===== src/rtl/row_scanout.sv =====
`default_nettype none
// ============================================================================
// Module  : row_scanout
// Brief   : 640x480@60 VGA scan-out of a double-buffered row RAM. Sources
//           ROW_WIDTH columns per visible line and pulses swap once per line.
//           Define ROW_CLEAR_EN to zero each pixel after it has been read.
// Revision: 1.0 - initial release
// ============================================================================
module row_scanout #(
    parameter int          ROW_WIDTH = 480,
    parameter int          H_VIS     = 640,
    parameter int          H_FP      = 16,
    parameter int          H_SYNC    = 96,
    parameter int          H_BP      = 48,
    parameter int          V_VIS     = 480,
    parameter int          V_FP      = 10,
    parameter int          V_SYNC    = 2,
    parameter int          V_BP      = 33,
    parameter logic [23:0] BG_COLOR  = 24'h000000
) (
    input  logic        clk,
    input  logic        rst_n,
    output logic [8:0]  address_read_row,
    input  logic [23:0] data_read_row,
    output logic [8:0]  address_clear_row,
    output logic [23:0] data_clear_row,
    output logic        wren_clear,
    output logic        bank,
    output logic        swap,
    output logic [7:0]  vga_r,
    output logic [7:0]  vga_g,
    output logic [7:0]  vga_b,
    output logic        vga_hs,
    output logic        vga_vs,
    output logic        vga_de
);

    localparam logic [9:0] c_H_LAST   = 10'(H_VIS + H_FP + H_SYNC + H_BP - 1);
    localparam logic [9:0] c_H_PRE    = 10'(H_VIS + H_FP + H_SYNC + H_BP - 2);
    localparam logic [9:0] c_V_LAST   = 10'(V_VIS + V_FP + V_SYNC + V_BP - 1);
    localparam logic [9:0] c_H_VIS    = 10'(H_VIS);
    localparam logic [9:0] c_V_VIS    = 10'(V_VIS);
    localparam logic [9:0] c_V_VIS_M1 = 10'(V_VIS - 1);
    localparam logic [9:0] c_ROW_W    = 10'(ROW_WIDTH);
    localparam logic [9:0] c_HS_START = 10'(H_VIS + H_FP);
    localparam logic [9:0] c_HS_END   = 10'(H_VIS + H_FP + H_SYNC);
    localparam logic [9:0] c_VS_START = 10'(V_VIS + V_FP);
    localparam logic [9:0] c_VS_END   = 10'(V_VIS + V_FP + V_SYNC);

    logic [9:0]  r_h_cnt;
    logic [9:0]  r_v_cnt;
    logic        w_in_row;
    logic        w_sourced;
    logic        w_active;
    logic        w_hs_n;
    logic        w_vs_n;
    logic        w_swap_next;

    logic        r_s1_in_row;
    logic        r_s1_de;
    logic        r_s1_hs;
    logic        r_s1_vs;
    logic [23:0] r_rgb;
    logic        r_hs;
    logic        r_vs;
    logic        r_de;
    logic        r_swap;
    logic        r_bank;

    always_ff @(posedge clk or negedge rst_n) begin
        if (!rst_n) begin
            r_h_cnt <= 10'd0;
            r_v_cnt <= 10'd0;
        end else if (r_h_cnt == c_H_LAST) begin
            r_h_cnt <= 10'd0;
            r_v_cnt <= (r_v_cnt == c_V_LAST) ? 10'd0 : r_v_cnt + 10'd1;
        end else begin
            r_h_cnt <= r_h_cnt + 10'd1;
        end
    end

    assign w_in_row  = (r_h_cnt < c_ROW_W);
    assign w_sourced = w_in_row && (r_v_cnt < c_V_VIS);
    assign w_active  = (r_h_cnt < c_H_VIS) && (r_v_cnt < c_V_VIS);
    assign w_hs_n    = !((r_h_cnt >= c_HS_START) && (r_h_cnt < c_HS_END));
    assign w_vs_n    = !((r_v_cnt >= c_VS_START) && (r_v_cnt < c_VS_END));

    assign address_read_row = w_sourced ? r_h_cnt[8:0] : 9'd0;

    // Registered one cycle early so swap is high while h_cnt sits on the last column.
    assign w_swap_next = (r_h_cnt == c_H_PRE) &&
                         ((r_v_cnt == c_V_LAST) || (r_v_cnt < c_V_VIS_M1));

    always_ff @(posedge clk or negedge rst_n) begin
        if (!rst_n) begin
            r_s1_in_row <= 1'b0;
            r_s1_de     <= 1'b0;
            r_s1_hs     <= 1'b1;
            r_s1_vs     <= 1'b1;
        end else begin
            r_s1_in_row <= w_in_row;
            r_s1_de     <= w_active;
            r_s1_hs     <= w_hs_n;
            r_s1_vs     <= w_vs_n;
        end
    end

    always_ff @(posedge clk or negedge rst_n) begin
        if (!rst_n) begin
            r_rgb <= 24'd0;
            r_hs  <= 1'b1;
            r_vs  <= 1'b1;
            r_de  <= 1'b0;
        end else begin
            r_hs <= r_s1_hs;
            r_vs <= r_s1_vs;
            r_de <= r_s1_de;
            if (!r_s1_de) begin
                r_rgb <= 24'd0;
            end else if (!r_s1_in_row) begin
                r_rgb <= BG_COLOR;
            end else if (data_read_row == 24'd0) begin
                r_rgb <= BG_COLOR;
            end else begin
                r_rgb <= data_read_row;
            end
        end
    end

    always_ff @(posedge clk or negedge rst_n) begin
        if (!rst_n) begin
            r_swap <= 1'b0;
            r_bank <= 1'b0;
        end else begin
            r_swap <= w_swap_next;
            if (w_swap_next) begin
                r_bank <= ~r_bank;
            end
        end
    end

`ifdef ROW_CLEAR_EN
    logic [8:0] r_s1_addr;
    logic       r_s1_src;

    always_ff @(posedge clk or negedge rst_n) begin
        if (!rst_n) begin
            r_s1_addr <= 9'd0;
            r_s1_src  <= 1'b0;
        end else begin
            r_s1_addr <= address_read_row;
            r_s1_src  <= w_sourced;
        end
    end

    // The read bank is never written by the drawer, so clearing it cannot collide.
    assign wren_clear        = r_s1_src;
    assign address_clear_row = r_s1_addr;
`else
    assign wren_clear        = 1'b0;
    assign address_clear_row = 9'd0;
`endif

    assign data_clear_row = 24'd0;
    assign swap           = r_swap;
    assign bank           = r_bank;
    assign vga_r          = r_rgb[23:16];
    assign vga_g          = r_rgb[15:8];
    assign vga_b          = r_rgb[7:0];
    assign vga_hs         = r_hs;
    assign vga_vs         = r_vs;
    assign vga_de         = r_de;

endmodule
`default_nettype wire


===== config.mk =====
export PLATFORM = ihp-sg13g2
export DESIGN_NAME = row_scanout
export DESIGN_NICKNAME = d
export VERILOG_FILES = /design/src/rtl/row_scanout.sv
export SDC_FILE = /design/constraint.sdc
export NUM_CORES = 1
export LEC_CHECK = 0
export BUFFER_PORTS_ARGS = -buffer_cell sg13g2_buf_2
export CORE_MARGIN = 25
export CORE_UTILIZATION = 53
export DETAILED_ROUTE_END_ITERATION = 8
export PLACE_DENSITY = 0.87
export RECOVER_POWER = 100
export SLEW_MARGIN = 20
export SYNTH_ARGS = -nofsm -noshare
export SYNTH_HDL_FRONTEND = slang
export SYNTH_SLANG_ARGS = --single-unit

===== constraint.sdc =====
create_clock -name clk -period 1.9 [get_ports clk]
set_input_delay 0.19 -clock clk [delete_from_list [all_inputs] [get_ports clk]]
set_output_delay 0.19 -clock clk [all_outputs]
set_load 0.02 [all_outputs]

==> results of run 1 <==
==> final timing paths <==
check	start	endpoint	slack, ps	cells past startpoint
max	r_v_cnt[5]	address_read_row[2]	340	5
max reg2reg	r_h_cnt[0]	r_v_cnt[6]	550	5
min reg2reg	r_s1_vs	vga_vs	200	0
max in group asynchronous	rst_n	r_rgb[16]	1100	4
min in group asynchronous	rst_n	r_rgb[19]	220	1
min	data_read_row[10]	r_rgb[10]	110	2
==> stage by stage <==
step                setup slack (ps)  instance area (um2)
floorplan                        757                 4310
global placement                 649                 4680
detailed placement               587                 4680
CTS                              341                 4830
global route                     206                 4750
finish                           341                 4750
==> worst max-delay path: stages, from the launching register on <==
cell and delay [ps]:
dfrbpq_1 260, nand4_1 320, and3_1 190, buf_1 140, and2_1 110, buf_1 120
==> report_power, final <==
part           switching [uW]  total (uW)  internal [uW]
registers                3.59        1500           1490
clock network             219         398            179
logic                    74.1         105           30.7
total                     296        2000           1700
==> per-layer routing <==
| metal | up-vias | share of wire | wire length [um] | global-route usage |
|---|---|---|---|---|
| Metal5 | - | 0 | 0 | 0 |
| Metal4 | 0 | 0.014 | 114 | 0 |
| Metal3 | 17 | 0.48 | 3830 | 0.0966 |
| Metal2 | 676 | 0.51 | 4110 | 0.140 |
| Metal1 | 833 | - | - | - |
==> kinds of logic after synthesis <==
logic type | after synthesis | synth area share
XOR/XNOR | 16 | 0.0571
AND/OR/NAND/NOR | 90 | 0.199
AO/OA/AOI/OAI | 11 | 0.0254
flip-flops | 53 | 0.638
other | 1 | 0.00178
buffers and inverters | 44 | 0.0781
==> cell type report <==
cell class	instances	area (um2)
tie cells	34	247
fillers	363	2470
clock inverters	3	16.3
inverters	5	27.2
clock buffers	9	131
multi-input cells	117	1140
repair buffers	76	595
flip-flops and latches	53	2600
==> registers in the layout, indices dropped and copies added (netlist names) <==
signal,cells
vga_hs,1
r_s1_in_row,1
r_h_cnt,10
r_s1_hs,1
bank,1
r_s1_vs,1
vga_vs,1
r_rgb,24
swap,1
r_v_cnt,10
r_s1_de,1
vga_de,1
==> layout by cell type, fill, tap and decap left out, types with 2 or more instances in the layout <==
cell type / instances
and2_1: 35
tielo: 34
a22oi_1: 2
nor3_1: 4
dfrbpq_1: 53
nor2_1: 9
o21ai_1: 5
and3_1: 2
xor2_1: 5
nor4_1: 3
xnor2_1: 11
nand2b_1: 4
buf_2: 24
inv_1: 8
buf_1: 52
nand3_1: 8
nor2b_1: 2
nand4_1: 6
nand2_1: 15
buf_4: 9
a21oi_1: 4
==> impl_metrics.json, run 1 <==
{
  "synth_area_leaders": "dfrbpq_1 (64%), and2_1 (7.8%), buf_1 (6.8%)",
  "grt_pass1_vias": 1599,
  "hold_violations": 0,
  "num_rows": 22,
  "portBuffers": 63,
  "ys_ff_latch": 53,
  "drt_first_pass_iters": 4,
  "fin_hold_ws_ps": 108,
  "grt_pass1_wl_mm": 12.0,
  "synth_top_area_frac": 0.638,
  "grt_start_max_net_pins": 9,
  "final.setup.tns_ps": 0,
  "nWellTaps": 0,
  "cts.clk_slew.worst_paths_ps": 50,
  "required_ps": 1710,
  "drt_iter0_markers": 121,
  "critical_path_class": "flip-flop to primary output",
  "antenna_found_initial": 0,
  "clockBufferDepth": 2,
  "cap_violations": 0,
  "postCtsHoldBufs": 0,
  "vias": 1526,
  "ys_top_cells_by_count": "dfrbpq_1 (53), buf_1 (38), and2_1 (35), nand2_1 (15), xnor2_1 (11)",
  "slew_viol_final": 0,
  "synth_area_leader_cell": "dfrbpq_1",
  "hold_class": "input port to flip-flop",
  "die_x_um": 138,
  "synthesis.area_um2": 4070,
  "yosysSeqAreaShare": 0.638,
  "final_cells": 297,
  "detail-route-antenna-nets": 0,
  "timing.slew.headroom": 0.879,
  "coreArea_um2": 7220,
  "rsz0062_at_grt": "false",
  "ys_types": 23,
  "grtUsageTotal": 0.0580,
  "synth-main-ff-cell": "dfrbpq_1",
  "p_per_area_nw_per_um2": 421,
  "syn_to_final_growth_pct": 16.8,
  "cts_tree": "done",
  "layout-drive-gt1-share": 0.114,
  "postCtsSetupBuffers": 0,
  "dieArea_um2": 18900,
  "ys_warn_count": 1,
  "finalNetCount": 322,
  "antenna_cells": 0,
  "cts.htree.levels": 3,
  "placed_cells": 285,
  "crit_path_end_kind": "primary output",
  "min_period_ps": 1560,
  "root_buffer": "buf_4",
  "cts.sinks": 53,
  "worst_slew_pin_slew_ps": 304,
  "timing.final.crit_share": 0.820,
  "power_uw": 2000,
  "fin_skew_ps": 2.93,
  "cts.repair.resized": 0,
  "drc": 0,
  "post_drt_wl_per_cell_um": 27.1,
  "max_freq_mhz": 642,
  "globalplace.congestion": 0.578,
  "avgSynthCellArea_um2": 18.9,
  "ir_drop_mv": 3.17,
  "start_util": 0.563,
  "status": "finished clean",
  "worstPathMaxFanout": 8,
  "ios": 98,
  "dieHeight_um": 138,
  "critical_path.startpoint_type": "flip-flop",
  "finalSetupViolCount": 0,
  "drv_fanout": 0,
  "postSynthCellCount": 215,
  "routed_wl_mm": 8.06,
  "final_util": 0.658,
  "overflow": 0,
  "hpwlAfterDp_mm": 6.63,
  "power.static_leakage_uw": 0.179,
  "clock_latency_ps": 220,
  "via_per_inst": 5.14,
  "numCtsBuffers": 9,
  "yosysMostFrequentCell": "dfrbpq_1",
  "crit_arrival_ps": 1370
}
Power figures use the tool's default switching activity.
==> run 2: changes to the inputs <==
CORE_UTILIZATION = 44   (was 53)
PLACE_DENSITY = 0.77   (was 0.87)
clock period = 1.4 ns   (was 1.9 ns; I/O delays follow)
==> run 2 against run 1 <==
Clock skew increased by 1.1 ps. Final cell count increased by 0.67%. Combinational power increased by 34%. First-iteration DRC count decreased by 46%. Die area increased by 13%. Worst hold slack got worse by 53 ps. Sequential share of layout area decreased by 0.30 points.
==> impl_metrics.json, run 2 (synthesis results as in run 1) <==
{
  "crit_buf_inv": 2,
  "grt_pass1_vias": 1618,
  "critical_path.startpoint_type": "flip-flop",
  "cts_tree": "done",
  "layout-drive-gt1-share": 0.154,
  "cts.sinks": 53,
  "vias": 1514,
  "portBuffers": 63,
  "comb_power_share": 0.052,
  "via_per_inst": 5.06,
  "final_util": 0.530,
  "grt_start_max_net_pins": 9,
  "crit_arrival_ps": 1120,
  "power_frac_seq": 0.748,
  "critical_path_class": "flip-flop to primary output",
  "crit_chain": "nand4_1, nor2b_1, and3_1, buf_2, and2_1, buf_2",
  "power.static_leakage_uw": 0.291,
  "root_buffer": "buf_4",
  "clock_latency_ps": 230,
  "timing.final.crit_share": 0.900,
  "max_stage_delay_ps": 220,
  "required_ps": 1260,
  "fin_area_um2": 4790,
  "clkPwrFrac": 0.200,
  "cts.htree.levels": 3,
  "ios": 98,
  "drv_fanout": 0,
  "overflow": 0,
  "drt_first_pass_iters": 4,
  "drc": 0,
  "largest_reg_flops": 24,
  "fill_cells": 487,
  "cts.clk_slew.worst_paths_ps": 50,
  "antenna_cells": 0,
  "nWellTaps": 0,
  "die_x_um": 146,
  "cap_violations": 0,
  "timing.slew.headroom": 0.905,
  "fin_skew_ps": 4.00,
  "hold_violations": 0,
  "hpwlAfterDp_mm": 6.44,
  "top_regs": "r_rgb (24), r_h_cnt (10), r_v_cnt (10)",
  "slew_viol_final": 0,
  "holdPathStages": 2,
  "rsz0062_at_grt": "false",
  "dp_slack_ps": 224,
  "postCtsSetupBuffers": 0,
  "grtUsageTotal": 0.0501,
  "dpl_cell_area_um2": 4700,
  "power_uw": 2720,
  "swShare": 0.148,
  "p_per_area_nw_per_um2": 567,
  "mostFrequentLayoutCells": "dfrbpq_1 (50), buf_1 (45), and2_1 (35)",
  "r2r_cells": 5,
  "postCtsHoldBufs": 0,
  "crit_path_end_kind": "primary output",
  "coreArea_um2": 9030,
  "routed_wl_mm": 7.63,
  "dieArea_um2": 21400,
  "ir_drop_mv": 4.59,
  "finalNetCount": 324,
  "layout_commonest_cell": "dfrbpq_1",
  "p_int_uw": 2310,
  "r2r_start": "r_h_cnt[1]",
  "cp_top_family": "simple AND/OR/NAND/NOR gates",
  "final.setup.tns_ps": 0,
  "syn_to_final_growth_pct": 17.7,
  "drt_iter0_markers": 65,
  "crit_path_frequent_cell": "buf_2",
  "status": "finished clean",
  "min_period_ps": 1260,
  "cp_slowest_cell": "dfrbpq_2",
  "start_util": 0.451,
  "detail-route-antenna-nets": 0,
  "min_to": "r_rgb[18]",
  "worst_slew_pin_slew_ps": 239,
  "switchingPower_uw": 403,
  "max_freq_mhz": 793,
  "grt_pass1_wl_mm": 11.5,
  "top_register": "r_rgb",
  "cts.repair.resized": 0,
  "r2r_setup_slack_ps": 180,
  "num_rows": 25,
  "hold_class": "input port to flip-flop",
  "dieHeight_um": 146,
  "numCtsBuffers": 9,
  "finalSetupViolCount": 0,
  "rr_endpoint": "r_v_cnt[8]",
  "antenna_found_initial": 0,
  "globalplace.congestion": 0.576,
  "hold_start": "data_read_row[18]",
  "clockBufferDepth": 2,
  "worstPathMaxFanout": 8,
  "post_drt_wl_per_cell_um": 25.5,
  "setup_ws_ps": 139
}
==> run 2: final cells by class <==
class / instances / area, um2 / share of cell area
clock buffer: 9 / 131 / 0.0273
clock inverter: 3 / 16.3 / 0.00341
inverter: 5 / 27.2 / 0.00568
multi-input combinational: 117 / 1140 / 0.238
sequential: 53 / 2600 / 0.543
tie: 34 / 247 / 0.0515
timing repair buffer: 78 / 626 / 0.131
==> run 2: worst register-to-register path, stage delays in order (launching register included) <==
cell and delay [ps]:
dfrbpq_1 240, nand3_1 130, or4_1 320, nor2_1 150, nand4_1 160, xnor2_1 110
==> run 2: layer usage <==
layer	routed length (um)	GRT usage	up-vias
Metal1	-	-	835
Metal2	3270	0.105	668
Metal3	4290	0.0959	11
Metal4	61	0	0
Metal5	0	0	-
==> run 2: how the worst max path moves through the flow <==
stage,slack [ps],depth (start not counted),end,start
2_1_floorplan,260,6,r_v_cnt[8],r_h_cnt[1]
3_3_place_gp,240,5,r_v_cnt[8],r_h_cnt[5]
3_5_place_dp,220,5,r_v_cnt[8],r_h_cnt[5]
4_1_cts,40,6,address_read_row[5],r_h_cnt[7]
5_1_grt,7,6,address_read_row[5],r_h_cnt[7]
6_report,140,6,address_read_row[5],r_h_cnt[7]
==> run 2: stage by stage <==
stage,std cells,hold slack [ps]
after floorplan,248,184
after global placement,287,185
after detailed placement,287,186
after CTS,299,43.3
after global routing,299,28.3
final,299,54.6
==> run 2: power groups by stage <==
stage | Clock [uW] | Combinational, uW | Sequential [uW]
after floorplan | 0 | 66.2 | 2080
after global placement | 0 | 142 | 2060
after detailed placement | 0 | 145 | 2060
after CTS | 566 | 145 | 2030
after global routing | 621 | 157 | 2030
final | 543 | 141 | 2030
==> run 3: changes to the inputs <==
CORE_ASPECT_RATIO = 0.6   (was default)
==> run 3 against run 2 <==
Final area unchanged. First-iteration DRC count grew 54%. Critical path type unchanged. Final cell count unchanged.
==> impl_metrics.json, run 3 (synthesis results as in run 1) <==
{
  "status": "finished clean",
  "overflow": 0,
  "hold_class": "input port to flip-flop",
  "rsz0062_at_grt": "false",
  "drt_first_pass_iters": 4,
  "hpwlAfterDp_mm": 6.78,
  "clockBufferDepth": 2,
  "largest_reg_flops": 24,
  "hold_violations": 0,
  "dieHeight_um": 124,
  "metal2_usage": 0.119,
  "final.setup.tns_ps": 0,
  "globalplace.congestion": 0.569,
  "root_buffer": "buf_4",
  "drv_fanout": 0,
  "num_rows": 19,
  "timing.slew.headroom": 0.893,
  "use_metal3": 0.0933,
  "ir_drop_mv": 3.87,
  "power.static_leakage_uw": 0.275,
  "syn_to_final_growth_pct": 17.7,
  "max_stage_delay_ps": 230,
  "timing.final.crit_share": 0.916,
  "slew_viol_final": 0,
  "drc": 0,
  "worstPathMaxFanout": 7,
  "fin_skew_ps": 6.12,
  "nWellTaps": 0,
  "layout-drive-gt1-share": 0.154,
  "cts.sinks": 53,
  "die_x_um": 174,
  "p_per_area_nw_per_um2": 569,
  "mostFrequentLayoutCells": "dfrbpq_1 (51), buf_1 (46), and2_1 (35)",
  "crit_chain": "nand4_1, nor2b_1, and3_2, buf_2, and2_1, buf_2",
  "via_per_inst": 5.11,
  "grt_pass1_vias": 1690,
  "max_freq_mhz": 780,
  "crit_arrival_ps": 1140,
  "portBuffers": 63,
  "power_uw": 2720,
  "cts.htree.levels": 3,
  "min_period_ps": 1280,
  "start_util": 0.459,
  "cap_violations": 0,
  "cts.clk_slew.worst_paths_ps": 50,
  "required_ps": 1260,
  "top_regs": "r_rgb (24), r_h_cnt (10), r_v_cnt (10)",
  "dieArea_um2": 21700,
  "antenna_found_initial": 0,
  "seqCellArea_um2": 2600,
  "antenna_cells": 0,
  "coreArea_um2": 8860,
  "crit_path_end_kind": "primary output",
  "finalSetupViolCount": 0,
  "grt_pass1_wl_mm": 12.5,
  "grt_start_max_net_pins": 9,
  "clock_latency_ps": 230,
  "use_metal4": 0,
  "worst_slew_pin_slew_ps": 269,
  "cp_slowest_cell": "dfrbpq_1",
  "vias": 1529,
  "routed_wl_mm": 8.21,
  "critical_path.startpoint_type": "flip-flop",
  "drt_iter0_markers": 100,
  "fill_cells": 506,
  "grtUsageTotal": 0.0524,
  "cts_tree": "done",
  "ios": 98,
  "multi_input_area_um2": 1140,
  "numCtsBuffers": 9,
  "crit_path_frequent_cell": "buf_2",
  "critical_path_class": "flip-flop to primary output",
  "layout_commonest_cell": "dfrbpq_1",
  "finalNetCount": 324,
  "top_register": "r_rgb",
  "post_drt_wl_per_cell_um": 27.5,
  "busiest_layer": "Metal2",
  "detail-route-antenna-nets": 0,
  "postCtsSetupBuffers": 0
}
## run 3: layout make-up
type | count | area share
clock inverter | 3 | 0.00341
timing repair buffer | 78 | 0.130
sequential | 53 | 0.543
tie | 34 | 0.0515
inverter | 5 | 0.00568
clock buffer | 9 | 0.0273
multi-input combinational | 117 | 0.239
## run 3: worst paths after layout
kind                                        from             endpoint  slack, ps  cells after the start
worst max register to register        r_h_cnt[1]           r_v_cnt[6]        150                      5
worst min-delay path            data_read_row[2]             r_rgb[2]         50                      2
worst min register to register           r_s1_vs               vga_vs        200                      0
min in group asynchronous                  rst_n           r_h_cnt[4]        170                      1
max in group asynchronous                  rst_n           r_v_cnt[1]        700                      3
worst max-delay path                  r_h_cnt[5]  address_read_row[1]        120                      6
## run 3: timing repair
item / 4_1_cts / 5_1_grt
setup endpoints to repair: 0 / 5
gates resized for setup: 0 / 4
hold buffers: 0 / 0
## run 3: through the flow
stage / cell area, um2 / instances / hold WS, ps / utilization / setup WS, ps
global placement: 4700 / 287 / 185 / 0.531 / 244
detailed placement: 4700 / 287 / 184 / 0.531 / 188
floorplan: 4310 / 248 / 184 / - / 257
finish: 4790 / 299 / 50.2 / 0.540 / 117
CTS: 4850 / 299 / 39.7 / 0.547 / 14.6
global route: 4790 / 299 / 20.0 / 0.540 / 7.32
## run 3: power breakdown
part | switching, uW | internal [uW] | total [uW]
registers | 4.10 | 2030 | 2030
clock network | 310 | 243 | 554
logic | 99.0 | 41.3 | 140
total | 413 | 2310 | 2720
## run 3: worst max-delay path: cells and delay by family, from the launching register on
| family | cells | cell delay [ps] |
|---|---|---|
| and+or+nand+nor | 4 | 480 |
| DFF | 1 | 230 |
| buffers and inverters | 2 | 210 |
## run 3: per-layer routing
layer,routed length (um),vias to the layer above
Metal2,4100,666
Metal1,-,841
Metal3,4060,22
Metal4,44,0
Metal5,0,-
